File: config.mk
export PLATFORM = asap7
export DESIGN_NAME = cmd_frame_builder
export DESIGN_NICKNAME = d
export VERILOG_FILES = /design/src/rtl/cmd_pkg.sv /design/src/rtl/crc7_serial.sv /design/src/rtl/cmd_frame_builder.sv
export SDC_FILE = /design/constraint.sdc
export NUM_CORES = 1
export LEC_CHECK = 0
export BUFFER_PORTS_ARGS = -buffer_cell BUFx2_ASAP7_75t_R
export CAP_MARGIN = 0
export CORE_MARGIN = 2
export CORE_UTILIZATION = 53
export CORNER = BC
export CTS_CLUSTER_SIZE = 25
export DETAILED_ROUTE_END_ITERATION = 12
export GPL_ROUTABILITY_DRIVEN = 0
export PLACE_DENSITY = 0.78
export SLEW_MARGIN = 5
export SYNTH_ARGS = -nofsm -noshare
export SYNTH_HDL_FRONTEND = slang
export SYNTH_SLANG_ARGS = --single-unit
File: constraint.sdc
# times in ps, capacitances in fF
create_clock -name iClock_SD -period 320 [get_ports iClock_SD]
set_input_delay 64 -clock iClock_SD [delete_from_list [all_inputs] [get_ports iClock_SD]]
set_output_delay 64 -clock iClock_SD [all_outputs]
set_load 1 [all_outputs]
File: src/rtl/cmd_pkg.sv
`default_nettype none
// ============================================================================
// Module      : cmd_pkg
// Description : Shared constants, FSM state type and frame helper for the
//               SD CMD-line frame builder.
// Revision    : 1.0 - initial release
// ============================================================================
package cmd_pkg;

    localparam int CMD_FRAME_W  = 48;
    localparam int CMD_CRC_SPAN = 40;

    // x^7 + x^3 + 1 with the x^7 term implicit
    localparam logic [6:0] CRC7_POLY = 7'h09;

    localparam logic START_BIT = 1'b0;
    localparam logic TX_BIT    = 1'b1;
    localparam logic END_BIT   = 1'b1;

    typedef enum logic [1:0] {
        IDLE  = 2'd0,
        CRC   = 2'd1,
        VALID = 2'd2
    } cmd_state_t;

    // Frame word S is MSB-first; the serializer shifts out bit 0 first,
    // so the presented frame is S bit-reversed.
    function automatic logic [CMD_FRAME_W-1:0] reverse_frame(
        input logic [CMD_FRAME_W-1:0] s
    );
        logic [CMD_FRAME_W-1:0] r;
        r = '0;
        for (int k = 0; k < CMD_FRAME_W; k++) begin
            r[k] = s[CMD_FRAME_W-1-k];
        end
        return r;
    endfunction

endpackage
`default_nettype wire

File: src/rtl/crc7_serial.sv
`default_nettype none
// ============================================================================
// Module      : crc7_serial
// Description : Combinational CRC7 next-state for N message bits, MSB first.
// Revision    : 1.0 - initial release
// ============================================================================
module crc7_serial
    import cmd_pkg::*;
#(
    parameter int N = 1
) (
    input  logic [6:0]   crc_in,
    input  logic [N-1:0] data_in,
    output logic [6:0]   crc_out
);

    logic [6:0] c;
    logic       fb;

    // Unrolled LFSR: data_in[N-1] is the earliest bit on the line
    always_comb begin
        c  = crc_in;
        fb = 1'b0;
        for (int i = N - 1; i >= 0; i--) begin
            fb = c[6] ^ data_in[i];
            c  = {c[5:0], 1'b0} ^ (fb ? CRC7_POLY : 7'h00);
        end
        crc_out = c;
    end

endmodule
`default_nettype wire

File: src/rtl/cmd_frame_builder.sv
`default_nettype none
// ============================================================================
// Module      : cmd_frame_builder
// Description : Builds a 48-bit SD CMD frame (start, tx, index, argument,
//               CRC7, end) and holds it for the serializer until completion
//               or TX timeout.
//               Optional macro CMD_FRAME_BUILDER_CRC_OVERRIDE_EN adds
//               iCrc_Override / iCrc_Value to bypass the CRC computation.
// Revision    : 1.0 - initial release
// ============================================================================
module cmd_frame_builder
    import cmd_pkg::*;
#(
    parameter int BITS_PER_CYCLE = 1,
    parameter int TX_TIMEOUT     = 255
) (
    input  logic                   iClock_SD,
    input  logic                   iReset,
    input  logic                   iStart,
    input  logic [5:0]             iCmd_Index,
    input  logic [31:0]            iArgument,
`ifdef CMD_FRAME_BUILDER_CRC_OVERRIDE_EN
    input  logic                   iCrc_Override,
    input  logic [6:0]             iCrc_Value,
`endif
    input  logic                   iTx_Complete,
    output logic [CMD_FRAME_W-1:0] oFrame,
    output logic                   oFrame_Valid,
    output logic                   oBusy,
    output logic                   oDone,
    output logic                   oError
);

    localparam int STEPS = CMD_CRC_SPAN / BITS_PER_CYCLE;
    localparam int TW    = (TX_TIMEOUT > 1) ? $clog2(TX_TIMEOUT) : 1;
    localparam logic [TW-1:0] TO_LAST = TW'((TX_TIMEOUT > 0) ? TX_TIMEOUT - 1 : 0);

    cmd_state_t              state;
    logic [CMD_CRC_SPAN-1:0] msg;
    logic [CMD_CRC_SPAN-1:0] shreg;
    logic [6:0]              crc;
    logic [6:0]              crc_next;
    logic [5:0]              cnt;
    logic [TW-1:0]           tcnt;
    logic                    use_ovr;
    logic [6:0]              ovr_crc;
    logic [5:0]              step_limit;
    logic [6:0]              crc_field;

    crc7_serial #(
        .N(BITS_PER_CYCLE)
    ) u_crc (
        .crc_in  (crc),
        .data_in (shreg[CMD_CRC_SPAN-1 -: BITS_PER_CYCLE]),
        .crc_out (crc_next)
    );

`ifdef CMD_FRAME_BUILDER_CRC_OVERRIDE_EN
    logic       ovr_q;
    logic [6:0] ovr_val_q;

    // Override controls are captured together with the command
    always_ff @(posedge iClock_SD or posedge iReset) begin
        if (iReset) begin
            ovr_q     <= 1'b0;
            ovr_val_q <= 7'h00;
        end else if (state == IDLE && iStart) begin
            ovr_q     <= iCrc_Override;
            ovr_val_q <= iCrc_Value;
        end
    end

    assign use_ovr = ovr_q;
    assign ovr_crc = ovr_val_q;
`else
    assign use_ovr = 1'b0;
    assign ovr_crc = 7'h00;
`endif

    // An overridden CRC spends a single cycle in CRC before the frame loads
    assign step_limit = use_ovr ? 6'd1 : 6'(STEPS);
    assign crc_field  = use_ovr ? ovr_crc : crc;

    // Frame FSM: latch command, step the CRC, present frame, await completion
    always_ff @(posedge iClock_SD or posedge iReset) begin
        if (iReset) begin
            state        <= IDLE;
            msg          <= '0;
            shreg        <= '0;
            crc          <= 7'h00;
            cnt          <= 6'd0;
            tcnt         <= '0;
            oFrame       <= '0;
            oFrame_Valid <= 1'b0;
            oBusy        <= 1'b0;
            oDone        <= 1'b0;
            oError       <= 1'b0;
        end else begin
            oDone  <= 1'b0;
            oError <= 1'b0;
            case (state)
                IDLE: begin
                    if (iStart) begin
                        msg   <= {START_BIT, TX_BIT, iCmd_Index, iArgument};
                        shreg <= {START_BIT, TX_BIT, iCmd_Index, iArgument};
                        crc   <= 7'h00;
                        cnt   <= 6'd0;
                        oBusy <= 1'b1;
                        state <= CRC;
                    end
                end
                CRC: begin
                    if (cnt == step_limit) begin
                        oFrame       <= reverse_frame({msg, crc_field, END_BIT});
                        oFrame_Valid <= 1'b1;
                        tcnt         <= '0;
                        state        <= VALID;
                    end else begin
                        crc   <= crc_next;
                        shreg <= shreg << BITS_PER_CYCLE;
                        cnt   <= cnt + 6'd1;
                    end
                end
                VALID: begin
                    // Completion takes priority over a coincident timeout
                    if (iTx_Complete) begin
                        oFrame_Valid <= 1'b0;
                        oBusy        <= 1'b0;
                        oDone        <= 1'b1;
                        state        <= IDLE;
                    end else if (TX_TIMEOUT > 0 && tcnt == TO_LAST) begin
                        oFrame_Valid <= 1'b0;
                        oBusy        <= 1'b0;
                        oError       <= 1'b1;
                        state        <= IDLE;
                    end else begin
                        tcnt <= tcnt + TW'(1);
                    end
                end
                default: begin
                    state <= IDLE;
                end
            endcase
        end
    end

endmodule
`default_nettype wire

; ---- After elaboration in Yosys (flattened, before gate mapping)
; Index checks and enable logic that the tools add are counted.
[word_totals]
reg_bits = 153
out_inout_bits = 52
word_cells = 66
[op_classes]
add_sub_neg = 2
muxes = 30
n_bitwise = 2
n_eq_ne = 10
n_reduce_logical = 11
[op_table]
columns = cell, n
row1 = $mux W40, 2
row2 = $pmux W40 S2, 1
row3 = $mux W8, 3
row4 = $pmux W8 S2, 1
row5 = $mux W7, 2
row6 = $pmux W7 S2, 1
row7 = $mux W6, 2
row8 = $pmux W6 S2, 1
row9 = $reduce_and A3 Y1, 4
row10 = $ne A2 B2 Y1 const B, 5
row11 = $mux W1, 9
row12 = $add A8 B1 Y8 const B, 1
row13 = $eq A8 B8 Y1 const B, 1
row14 = $mux W2, 4
row15 = $xor A7 B7 Y7, 1
row16 = $add A6 B1 Y6 const B, 1
row17 = $eq A6 B6 Y1 const B, 1
row18 = $pmux W2 S3, 1
row19 = $reduce_bool A2 Y1, 3
row20 = $mux W4, 1
row21 = $pmux W1 S2, 2
row22 = $reduce_and A2 Y1, 2
row23 = $reduce_and A4 Y1, 1
row24 = $ne A3 B3 Y1 const B, 1
row25 = other kinds (4), 4

; ---- Logic depth before layout (Yosys ltp)
; Gate-level depths: netlist (run 1).
[logic_depth]
ltp_word = 5
ltp_mapped = 7
depth_no_buf = 5

; ---- By module
; A second synthesis (run 1) with hierarchy kept.
[unflattened]
hier_cells = 656
area_unflattened_um2 = 102.147
[modules_own_cells]
columns = mod, seq_area_each_um2, cells_per_inst, instances, area_each_um2
row1 = cmd_frame_builder, 57.999, 648, 1, 101.360
row2 = crc7_serial, 0.000, 8, 1, 0.787

; ---- Worst setup path before layout (run 1)
; No wires, ideal clock.
[synth_path]
kind = register -> register
from = register cnt[1]
to = register shreg[36]
t_arrival_ps = 167.7
path_slack_ps = 137.2
stages_incl_launch_ff = 8
t_required_ps = 304.9
path_cell_list = DFFASRHQNx1 > BUFx4f > AND4x1 > NAND2x2 > BUFx6f > BUFx3 > AO32x1 > AOI21x1
[synth_between]
elab_chain_len = 3
[synth_rtl]
columns = item, line_no
row1 = from (decl), cmd_frame_builder.sv:43  ; logic [5:0] cnt;
row2 = from (signal assigned), cmd_frame_builder.sv:121  ; cnt <= cnt + 6'd1;
row3 = $eq A6 B6 Y1, cmd_frame_builder.sv:113  ; if (cnt == step_limit) begin
row4 = $ne A2 B2 Y1 (no source line), -
row5 = $reduce_and A3 Y1 (no source line), -
row6 = to (signal assigned), cmd_frame_builder.sv:105  ; shreg <= {START_BIT, TX_BIT, iCmd_Index, iArgument};
row7 = to (signal assigned), cmd_frame_builder.sv:120  ; shreg <= shreg << BITS_PER_CYCLE;
row8 = to (decl), cmd_frame_builder.sv:40  ; logic [CMD_CRC_SPAN-1:0] shreg;
; No other way between the ends.
; A chain may end at the register's enable or synchronous reset.

; ---- Worst setup path after layout (run 1)
[layout_path]
from = register cnt[0]
to = register shreg[27]
; Same word-level chain as after synthesis.

==> results of run 1 <==
Yosys cell counts (2+ instances only):
| master | count | area [um2] |
|---|---|---|
| BUFx6f | 2 | 0.292 |
| DFFASRHQNx1 | 153 | 58.0 |
| OAI22x1 | 8 | 1.17 |
| OR3x1 | 4 | 0.350 |
| AND3x1 | 15 | 1.31 |
| OR5x1 | 6 | 0.700 |
| AO32x1 | 37 | 4.32 |
| XNOR2x2 | 2 | 0.321 |
| OR4x1 | 5 | 0.510 |
| AOI21x1 | 80 | 9.33 |
| AND4x1 | 2 | 0.204 |
| BUFx3 | 11 | 0.962 |
| OA21x2 | 85 | 8.68 |
| BUFx2 | 32 | 2.33 |
| INVx1 | 97 | 4.24 |
| NAND2x1 | 47 | 4.11 |
| OR2x2 | 3 | 0.262 |
| XOR2x2 | 4 | 0.642 |
| BUFx4f | 2 | 0.233 |
| OAI21x1 | 4 | 0.467 |
| AO21x1 | 9 | 0.787 |
| NOR2x1 | 5 | 0.437 |
| OA211x2 | 2 | 0.233 |
| AND2x2 | 6 | 0.525 |
worst register-to-register path, stage delays in order, from the launching register on:
cell and delay, ps:
DFFASRHQNx1 62, AND4x1 39, AO211x2 42, AND2x4 41
BUFx3 39, AOI21x1 17
power by group:
| group | internal (uW) | switching, uW | total [uW] |
|---|---|---|---|
| sequential | 1140 | 252 | 1390 |
| combinational | 525 | 468 | 993 |
| clock | 398 | 269 | 667 |
| total | 2060 | 988 | 3050 |
placed cells by master (no fill, tap or decap), types with 5 or more instances in the layout:
cell	instances
BUFx2	93
OAI22x1	8
AOI21x1	80
DFFASRHQNx1	153
INVx1	96
OR5x1	6
BUFx3	9
BUFx10	16
AO21x1	9
AND3x1	15
TIEHIx1	153
AND2x2	6
BUFx8	5
AO32x1	37
OR4x1	5
OA21x2	85
NAND2x1	46
path summary, 6_finish.rpt:
check	end	depth (start not counted)	start	slack (ps)
worst min register to register	oFrame[20]$_DFFE_PP0P_	1	msg[19]$_DFFE_PP0P_	39
min in group asynchronous	msg[8]$_DFFE_PP0P_	2	iReset	29
max in group asynchronous	shreg[2]$_DFFE_PP0P_	3	iReset	188
worst min-delay path	msg[6]$_DFFE_PP0P_	2	iArgument[6]	17
worst max-delay path	shreg[27]$_DFFE_PP0P_	5	cnt[0]$_DFFE_PP0P_	72
worst max register to register	shreg[27]$_DFFE_PP0P_	5	cnt[0]$_DFFE_PP0P_	72
metrics by stage:
stage / total power, uW / cells / cell area (um2)
after floorplan: 2240 / 783 / 108
after global placement: 2370 / 941 / 116
after detailed placement: 2390 / 941 / 116
after CTS: 3060 / 970 / 121
after global routing: 3150 / 970 / 121
final: 3050 / 970 / 121
cell type report:
cell class	instances	share of cell area
clock buffers	24	0.0377
well taps	100	0.0242
repair buffers	105	0.0669
flip-flops and latches	153	0.480
clock inverters	5	0.00350
tie cells	154	0.0558
multi-input cells	331	0.295
inverters	98	0.0360
cell families after synthesis:
group	count (synthesis)	synth area share
AOI/OAI and AO/OA	229	0.253
xor gates and xnor gates	6	0.00946
buffers and inverters	145	0.0799
DFF	153	0.570
other	2	0.000860
and+or+nand+nor	96	0.0871
per-layer routing:
metal	track usage	vias up
M6	0	0
M2	0.171	3804
M5	0.0235	0
M1	-	2428
M4	0.0283	80
M7	0	-
M3	0.153	473
sequential cells by signal, summed over array words and instances, names as in the netlist:
signal        flops
oFrame           47
oDone             1
msg              39
oBusy             1
state             2
shreg            40
cnt               6
oError            1
tcnt              8
crc               7
oFrame_Valid      1
==> results.cfg, run 1 <==
[status]
status = finished, final reports clean

[die]
die_area_um2 = 319
die_w_um = 17.9
core_um2 = 186
num_rows = 50
ios = 94
die_h_um = 17.9
start_util = 0.547

[clock_tree]
cts.reportedPaths.clkPinSlew_ps = 12
ctsLongestPathBuffers = 2
numCtsBuffers = 17
cts_hold_buf = 0
ctsRootBufferMaster = BUFx4
tritoncts = done
postCtsSetupBuffers = 0
cts.sinks = 153
post_cts_resized = 0
clk_latency_ps = 62
cts_max_level = 4

[route]
wl_m4_um = 208
top_layer = M5
drc = 0
dr.pass1.iters = 4
vias = 6785
m3_length_um = 1010
drt-total-wl_um = 1990
first_iter_violations = 163
detail-route-antenna-nets = 0
wl_m2_um = 702
wl_per_cell_um = 2.05
vias_per_cell = 6.99

[setup_path]
path_max_fanout = 26
crit_type = reg -> reg
required_ps = 374
path_cells = AND4x1 > AO211x2 > AND2x4 > BUFx3 > AOI21x1
start_kind = register
worst-path-buf-inv = 1
cp_slowest_cell = DFFASRHQNx1
arrival_ps = 302
end_kind = register
cp_top_family = simple AND/OR/NAND/NOR gates
cpPeakStageDelay_ps = 62

[cells_and_area]
fillers = 930
drive_gt1_frac = 0.282
nets = 902
areaGrowthSynthToFinish_pct = 18.6
seq_area_um2 = 58.0
diodes = 0
postLayoutCoreUtil = 0.649
multiInputGateArea_um2 = 35.7

[job]
maxCapViolCount = 0

[timing]
finalMaxSlewViolations = 0
min_period_over_period = 0.775
whs_ps = 16.6
max_slew_margin = 0.478
final.setup.worst_slack_ps = 71.9
final_hold_viol_count = 0
max_freq_ghz = 4.03
fin_setup_tns_ps = 0
grt_setup_unrepaired = no
setup_violations = 0
tightestPinTransition_ps = 167
finClkSkew_ps = 3.43
post-route-min-period_ps = 248

[synthesis]
async_flop_share = 1.00
synthCells = 631
ys_ff_latch = 153
synth_ff_type = DFFASRHQNx1
yosys_warnings = 1
ys_seq_area_frac = 0.570
netlist_area_um2 = 102
synth.avg_cell_area_um2 = 0.161
synth_cell_types = 34

[grt]
overflow = 0
first_global_vias = 6152
grt_max_degree = 82
grt_usage = 0.0766
grt_pass1_wl_um = 3250

[power_and_ir_drop]
total_leakage_power_uw = 0.0598
power_density_nw_per_um2 = 25300
vdd_drop_max_mv = 6.75

[worst_hold_path]
hold_class = in -> reg

[placed_design]
portBuffers = 92
pre_cts_ws_ps = 78.2
post-dp-hpwl_um = 1400
(Power assumes the default switching activity.)
==> run 2: changes to the inputs <==
--- a/config.mk
+++ b/config.mk
@@ -5,15 +5,16 @@
 export SDC_FILE = /design/constraint.sdc
 export NUM_CORES = 1
 export LEC_CHECK = 0
+export ABC_AREA = 1
 export BUFFER_PORTS_ARGS = -buffer_cell BUFx2_ASAP7_75t_R
 export CAP_MARGIN = 0
 export CORE_MARGIN = 2
-export CORE_UTILIZATION = 53
+export CORE_UTILIZATION = 59
 export CORNER = BC
 export CTS_CLUSTER_SIZE = 25
 export DETAILED_ROUTE_END_ITERATION = 12
 export GPL_ROUTABILITY_DRIVEN = 0
-export PLACE_DENSITY = 0.78
+export PLACE_DENSITY = 0.82
 export SLEW_MARGIN = 5
 export SYNTH_ARGS = -nofsm -noshare
 export SYNTH_HDL_FRONTEND = slang
==> constraint.sdc (replaced) <==
# times in ps, capacitances in fF
create_clock -name iClock_SD -period 260 [get_ports iClock_SD]
set_input_delay 52 -clock iClock_SD [delete_from_list [all_inputs] [get_ports iClock_SD]]
set_output_delay 52 -clock iClock_SD [all_outputs]
set_load 1 [all_outputs]
==> results.cfg, run 2 <==
[synthesis]
async_flop_share = 1.00
netlist_area_um2 = 105
synth_commonest_cells = 172 x NOR2x1, 153 x DFFASRHQNx1, 126 x AO21x1, 70 x INVx1, 42 x AOI21x1
synth_top_area_share = 0.550
ys_ff_latch = 153
synth_cell_types = 30
synth_ff_type = DFFASRHQNx1
yosysTopAreaCell = DFFASRHQNx1
synth.avg_cell_area_um2 = 0.153
yosys_warnings = 1
synthCells = 690
synth.area.top_cells = DFFASRHQNx1 55%, NOR2x1 14%, AO21x1 10%, AOI21x1 4.6%, INVx1 2.9%
ys_seq_area_frac = 0.550
yosysMostFrequentCell = NOR2x1

[timing]
final.setup.worst_slack_ps = 19.6
final_hold_viol_count = 0
finalMaxSlewViolations = 0
grt_setup_unrepaired = no
setup_violations = 0
fin_setup_tns_ps = 0
max_freq_ghz = 4.16
post-route-min-period_ps = 240
tightestPinTransition_ps = 187
min_period_over_period = 0.925
finClkSkew_ps = 3.68
max_slew_margin = 0.416

[route]
dr.pass1.iters = 4
m3_length_um = 925
vias = 6739
detail-route-antenna-nets = 0
wl_m2_um = 687
wl_per_cell_um = 1.79
wl_m4_um = 181
first_iter_violations = 235
drt-total-wl_um = 1860
drc = 0
vias_per_cell = 6.47

[placed_design]
pre_cts_ws_ps = 34.2
portBuffers = 92
post-dp-hpwl_um = 1360

[clock_tree]
cts.reportedPaths.clkPinSlew_ps = 13
postCtsSetupBuffers = 0
numCtsBuffers = 17
ctsLongestPathBuffers = 2
cts.sinks = 153
ctsRootBufferMaster = BUFx4
cts_hold_buf = 0
post_cts_resized = 0
cts_max_level = 4
tritoncts = done
clk_latency_ps = 62

[worst_hold_path]
worstHoldEndpoint = msg[14]$_DFFE_PP0P_
min_from = iArgument[14]
hold_depth = 2
hold_class = in -> reg

[cells_and_area]
largest_reg_flops = 47
areaGrowthSynthToFinish_pct = 19.5
layout_commonest_cell = NOR2x1
fillers = 870
layout_common_cells = 172 x NOR2x1, 153 x DFFASRHQNx1, 153 x TIEHIx1, 126 x AO21x1, 95 x BUFx2
regMostFlops = oFrame
nets = 975
diodes = 0
drive_gt1_frac = 0.182
reg.largest.list = oFrame (47), shreg (40), msg (39)

[setup_path]
reg2reg_to = shreg[32]$_DFFE_PP0P_
reg2reg_slack_ps = 20
arrival_ps = 286
end_kind = register
start_kind = register
path_max_fanout = 78
required_ps = 305
ff2ff_path_depth = 7
timing.rr.start = state[0]$_DFFE_PP0P_
crit_type = reg -> reg

[die]
start_util = 0.612
num_rows = 48
die_h_um = 17.4
die_area_um2 = 302
ios = 94
die_w_um = 17.4
core_um2 = 172

[power_and_ir_drop]
vdd_drop_max_mv = 11.7
total_leakage_power_uw = 0.0572
internal_power_uw = 2720
power_density_nw_per_um2 = 34500
power_uw = 4340
pwr-share-seq = 0.379
switching_share = 0.374
p_sw_uw = 1620
pwr-share-comb = 0.421
clkPwrFrac = 0.201

[job]
maxCapViolCount = 0

[grt]
first_global_vias = 6311
grt_pass1_wl_um = 3080
overflow = 0
grt_max_degree = 79
grt_usage = 0.0768

[status]
status = finished, final reports clean
==> run 2: worst max path at each step <==
stage | slack [ps] | startpoint | endpoint
after floorplan | 65 | state[0]$_DFFE_PP0P_ | oFrame[10]$_DFFE_PP0P_
after global placement | 41 | state[0]$_DFFE_PP0P_ | shreg[6]$_DFFE_PP0P_
after detailed placement | 34 | state[0]$_DFFE_PP0P_ | shreg[6]$_DFFE_PP0P_
after CTS | 30 | state[0]$_DFFE_PP0P_ | shreg[7]$_DFFE_PP0P_
after global routing | 21 | state[0]$_DFFE_PP0P_ | shreg[30]$_DFFE_PP0P_
final | 20 | state[0]$_DFFE_PP0P_ | shreg[32]$_DFFE_PP0P_
==> run 2: metal layers <==
metal  global-route usage  up-vias
M4                 0.0278       68
M6                      0        0
M1                      -     2527
M3                  0.151      377
M2                  0.174     3765
M5                 0.0243        2
M7                      0        -
==> run 2: cell families (layout without fill, tap and decap cells) <==
family,count (synthesis),after routing,share of synthesized area
and+or+nand+nor,219,219,0.193
other,2,154,0.000830
xor gates and xnor gates,5,5,0.00761
AOI/OAI and AO/OA,199,199,0.188
buffers and inverters,112,215,0.0610
DFF,153,153,0.550
==> run 2: critical path: stages (launching register included) <==
cell and delay (ps):
DFFASRHQNx1 58, INVx2 17, NAND2x2 11, BUFx6f 24, NOR2x1 21, AO21x1 17, NOR2x1 11, AOI21x1 10
==> run 2: cell type report <==
type / instances / area [um2] / area share
Clock buffer: 27 / 5.04 / 0.0400
Clock inverter: 4 / 0.321 / 0.00255
Inverter: 75 / 3.46 / 0.0274
Multi-Input combinational cell: 423 / 40.9 / 0.325
Sequential cell: 153 / 58.0 / 0.460
Tap cell: 96 / 2.80 / 0.0222
Tie cell: 154 / 6.74 / 0.0535
Timing Repair Buffer: 109 / 8.72 / 0.0692
==> run 2: metrics by stage <==
| stage | hold WS, ps | area, um2 | std cells | utilization |
|---|---|---|---|---|
| 2_1_floorplan | 36.0 | 112 | 842 | - |
| 3_3_place_gp | 37.8 | 121 | 1010 | 0.701 |
| 3_5_place_dp | 38.1 | 121 | 1010 | 0.701 |
| 4_1_cts | 2.51 | 126 | 1041 | 0.732 |
| 5_1_grt | 0.547 | 126 | 1041 | 0.732 |
| 6_report | 3.43 | 126 | 1041 | 0.732 |
==> run 2: power by group through the flow <==
stage               clock (uW)  sequential [uW]  combinational [uW]
finish                     871             1650                1830
global route               906             1670                1930
CTS                        877             1650                1830
detailed placement           0             1660                1820
global placement             0             1660                1780
floorplan                    0             1630                1620
==> run 3: changes to the inputs <==
--- a/config.mk
+++ b/config.mk
@@ -15,6 +15,7 @@
 export DETAILED_ROUTE_END_ITERATION = 12
 export GPL_ROUTABILITY_DRIVEN = 0
 export PLACE_DENSITY = 0.82
+export RECOVER_POWER = 50
 export SLEW_MARGIN = 5
 export SYNTH_ARGS = -nofsm -noshare
 export SYNTH_HDL_FRONTEND = slang
==> results.cfg, run 3 (same netlist as run 2, synthesis figures left out) <==
[status]
status = finished, violations left
failed_checks = max-capacitance violations

[clock_tree]
cts_max_level = 4
cts_hold_buf = 0
cts.sinks = 153
ctsLongestPathBuffers = 2
postCtsSetupBuffers = 0
cts.reportedPaths.clkPinSlew_ps = 13
clk_latency_ps = 62
tritoncts = done
ctsRootBufferMaster = BUFx4
numCtsBuffers = 17
post_cts_resized = 0

[timing]
max_freq_ghz = 4.20
setup_violations = 0
grt_setup_unrepaired = no
final.setup.worst_slack_ps = 21.9
post-route-min-period_ps = 238
min_period_over_period = 0.916
finalMaxSlewViolations = 0
fin_setup_tns_ps = 0
max_slew_margin = 0.0609
tightestPinTransition_ps = 300
final_hold_viol_count = 0
finClkSkew_ps = 3.65

[setup_path]
cp_common_cell = NOR2x1
arrival_ps = 283
end_kind = register
start_kind = register
cpPeakStageDelay_ps = 54
cp_top_family = flip-flops
crit_type = reg -> reg
path_cells = INVx2 > NAND2x2 > BUFx6f > NOR2x1 > AO21x1 > NOR2x1 > AOI21x1
required_ps = 305
cp_slowest_cell = DFFASRHQNx1
path_max_fanout = 78
worst-path-buf-inv = 2

[grt]
grt_use_m4 = 0.0278
grt_max_degree = 79
first_global_vias = 6311
overflow = 0
grt_pass1_wl_um = 3080
grt_use_m2 = 0.174
grt_use_m3 = 0.151
grt_busiest_layer = M2
grt_usage = 0.0768

[die]
ios = 94
core_um2 = 172
num_rows = 48
die_w_um = 17.4
start_util = 0.612
die_h_um = 17.4
die_area_um2 = 302

[route]
dr.pass1.iters = 4
vias = 6697
vias_per_cell = 6.43
wl_per_cell_um = 1.79
detail-route-antenna-nets = 0
drt-total-wl_um = 1860
drc = 0
first_iter_violations = 257

[cells_and_area]
seq_area_um2 = 58.0
regMostFlops = oFrame
layout_common_cells = 172 x NOR2x1, 153 x DFFASRHQNx1, 153 x TIEHIx1, 126 x AO21x1, 101 x BUFx2
fillers = 882
nets = 975
layout_commonest_cell = NOR2x1
largest_reg_flops = 47
multiInputGateArea_um2 = 40.9
reg.largest.list = oFrame (47), shreg (40), msg (39)
areaGrowthSynthToFinish_pct = 19.1
drive_gt1_frac = 0.179
diodes = 0

[placed_design]
portBuffers = 92
post-dp-hpwl_um = 1360
pre_cts_ws_ps = 34.2

[worst_hold_path]
hold_class = in -> reg

[job]
maxCapViolCount = 1

[power_and_ir_drop]
power_density_nw_per_um2 = 34600
power_uw = 4340
vdd_drop_max_mv = 11.7
total_leakage_power_uw = 0.0566
-- run 3: cell count changes in the layout (fill, tap and decap cells not counted) --
cell / previous run / this run
NAND2x2: 8 / 7
INVx2: 2 / 1
BUFx2: 95 / 101
BUFx3: 8 / 6
BUFx6f: 9 / 5
INVx1: 69 / 71
NAND2x1: 19 / 20
INVx3: 5 / 4
-- run 3: worst register-to-register path, delay by kind of cell, from the launching register on --
family                 cells  stage delay, ps
and+or+nand+nor            3             100
DFF                        1              54
buffers and inverters      2              41
AOI/OAI and AO/OA          2              28
-- run 3: area by class of cell --
class / instances / share of cell area
timing repair buffer: 109 / 0.0669
tie: 154 / 0.0536
sequential: 153 / 0.462
multi-input combinational: 423 / 0.325
tap: 96 / 0.0223
inverter: 75 / 0.0272
clock buffer: 27 / 0.0402
clock inverter: 4 / 0.00255
-- run 3: through the flow --
stage	hold slack [ps]	util	instance area [um2]	cells
6_report	3.49	0.729	126	1041
5_1_grt	0.547	0.729	126	1041
4_1_cts	2.51	0.732	126	1041
3_5_place_dp	38.1	0.701	121	1010
3_3_place_gp	37.8	0.701	121	1010
2_1_floorplan	36.0	-	112	842
-- run 3: routing by layer --
metal  vias up  routed length, um
M1        2527                  -
M2        3734                684
M3         368                926
M4          68                179
M5           0                 69
M6           0                  0
M7           -                  0
-- run 3: path summary, 6_finish.rpt --
kind / start / end / slack, ps / cells after the start
worst max-delay path: state[0]$_DFFE_PP0P_ / shreg[32]$_DFFE_PP0P_ / 22 / 7
worst min-delay path: iArgument[14] / msg[14]$_DFFE_PP0P_ / 3 / 2
worst max register to register: state[0]$_DFFE_PP0P_ / shreg[32]$_DFFE_PP0P_ / 22 / 7
worst min register to register: oFrame[47]$_DFFE_PP0P_ / oFrame[47]$_DFFE_PP0P_ / 38 / 1
max in group asynchronous: iReset / cnt[0]$_DFFE_PP0P_ / 67 / 3
min in group asynchronous: iReset / oFrame[41]$_DFFE_PP0P_ / 63 / 2
-- run 3: power breakdown --
group	internal (uW)	total, uW	switching, uW
clock	539	870	331
combinational	851	1830	978
sequential	1330	1640	313
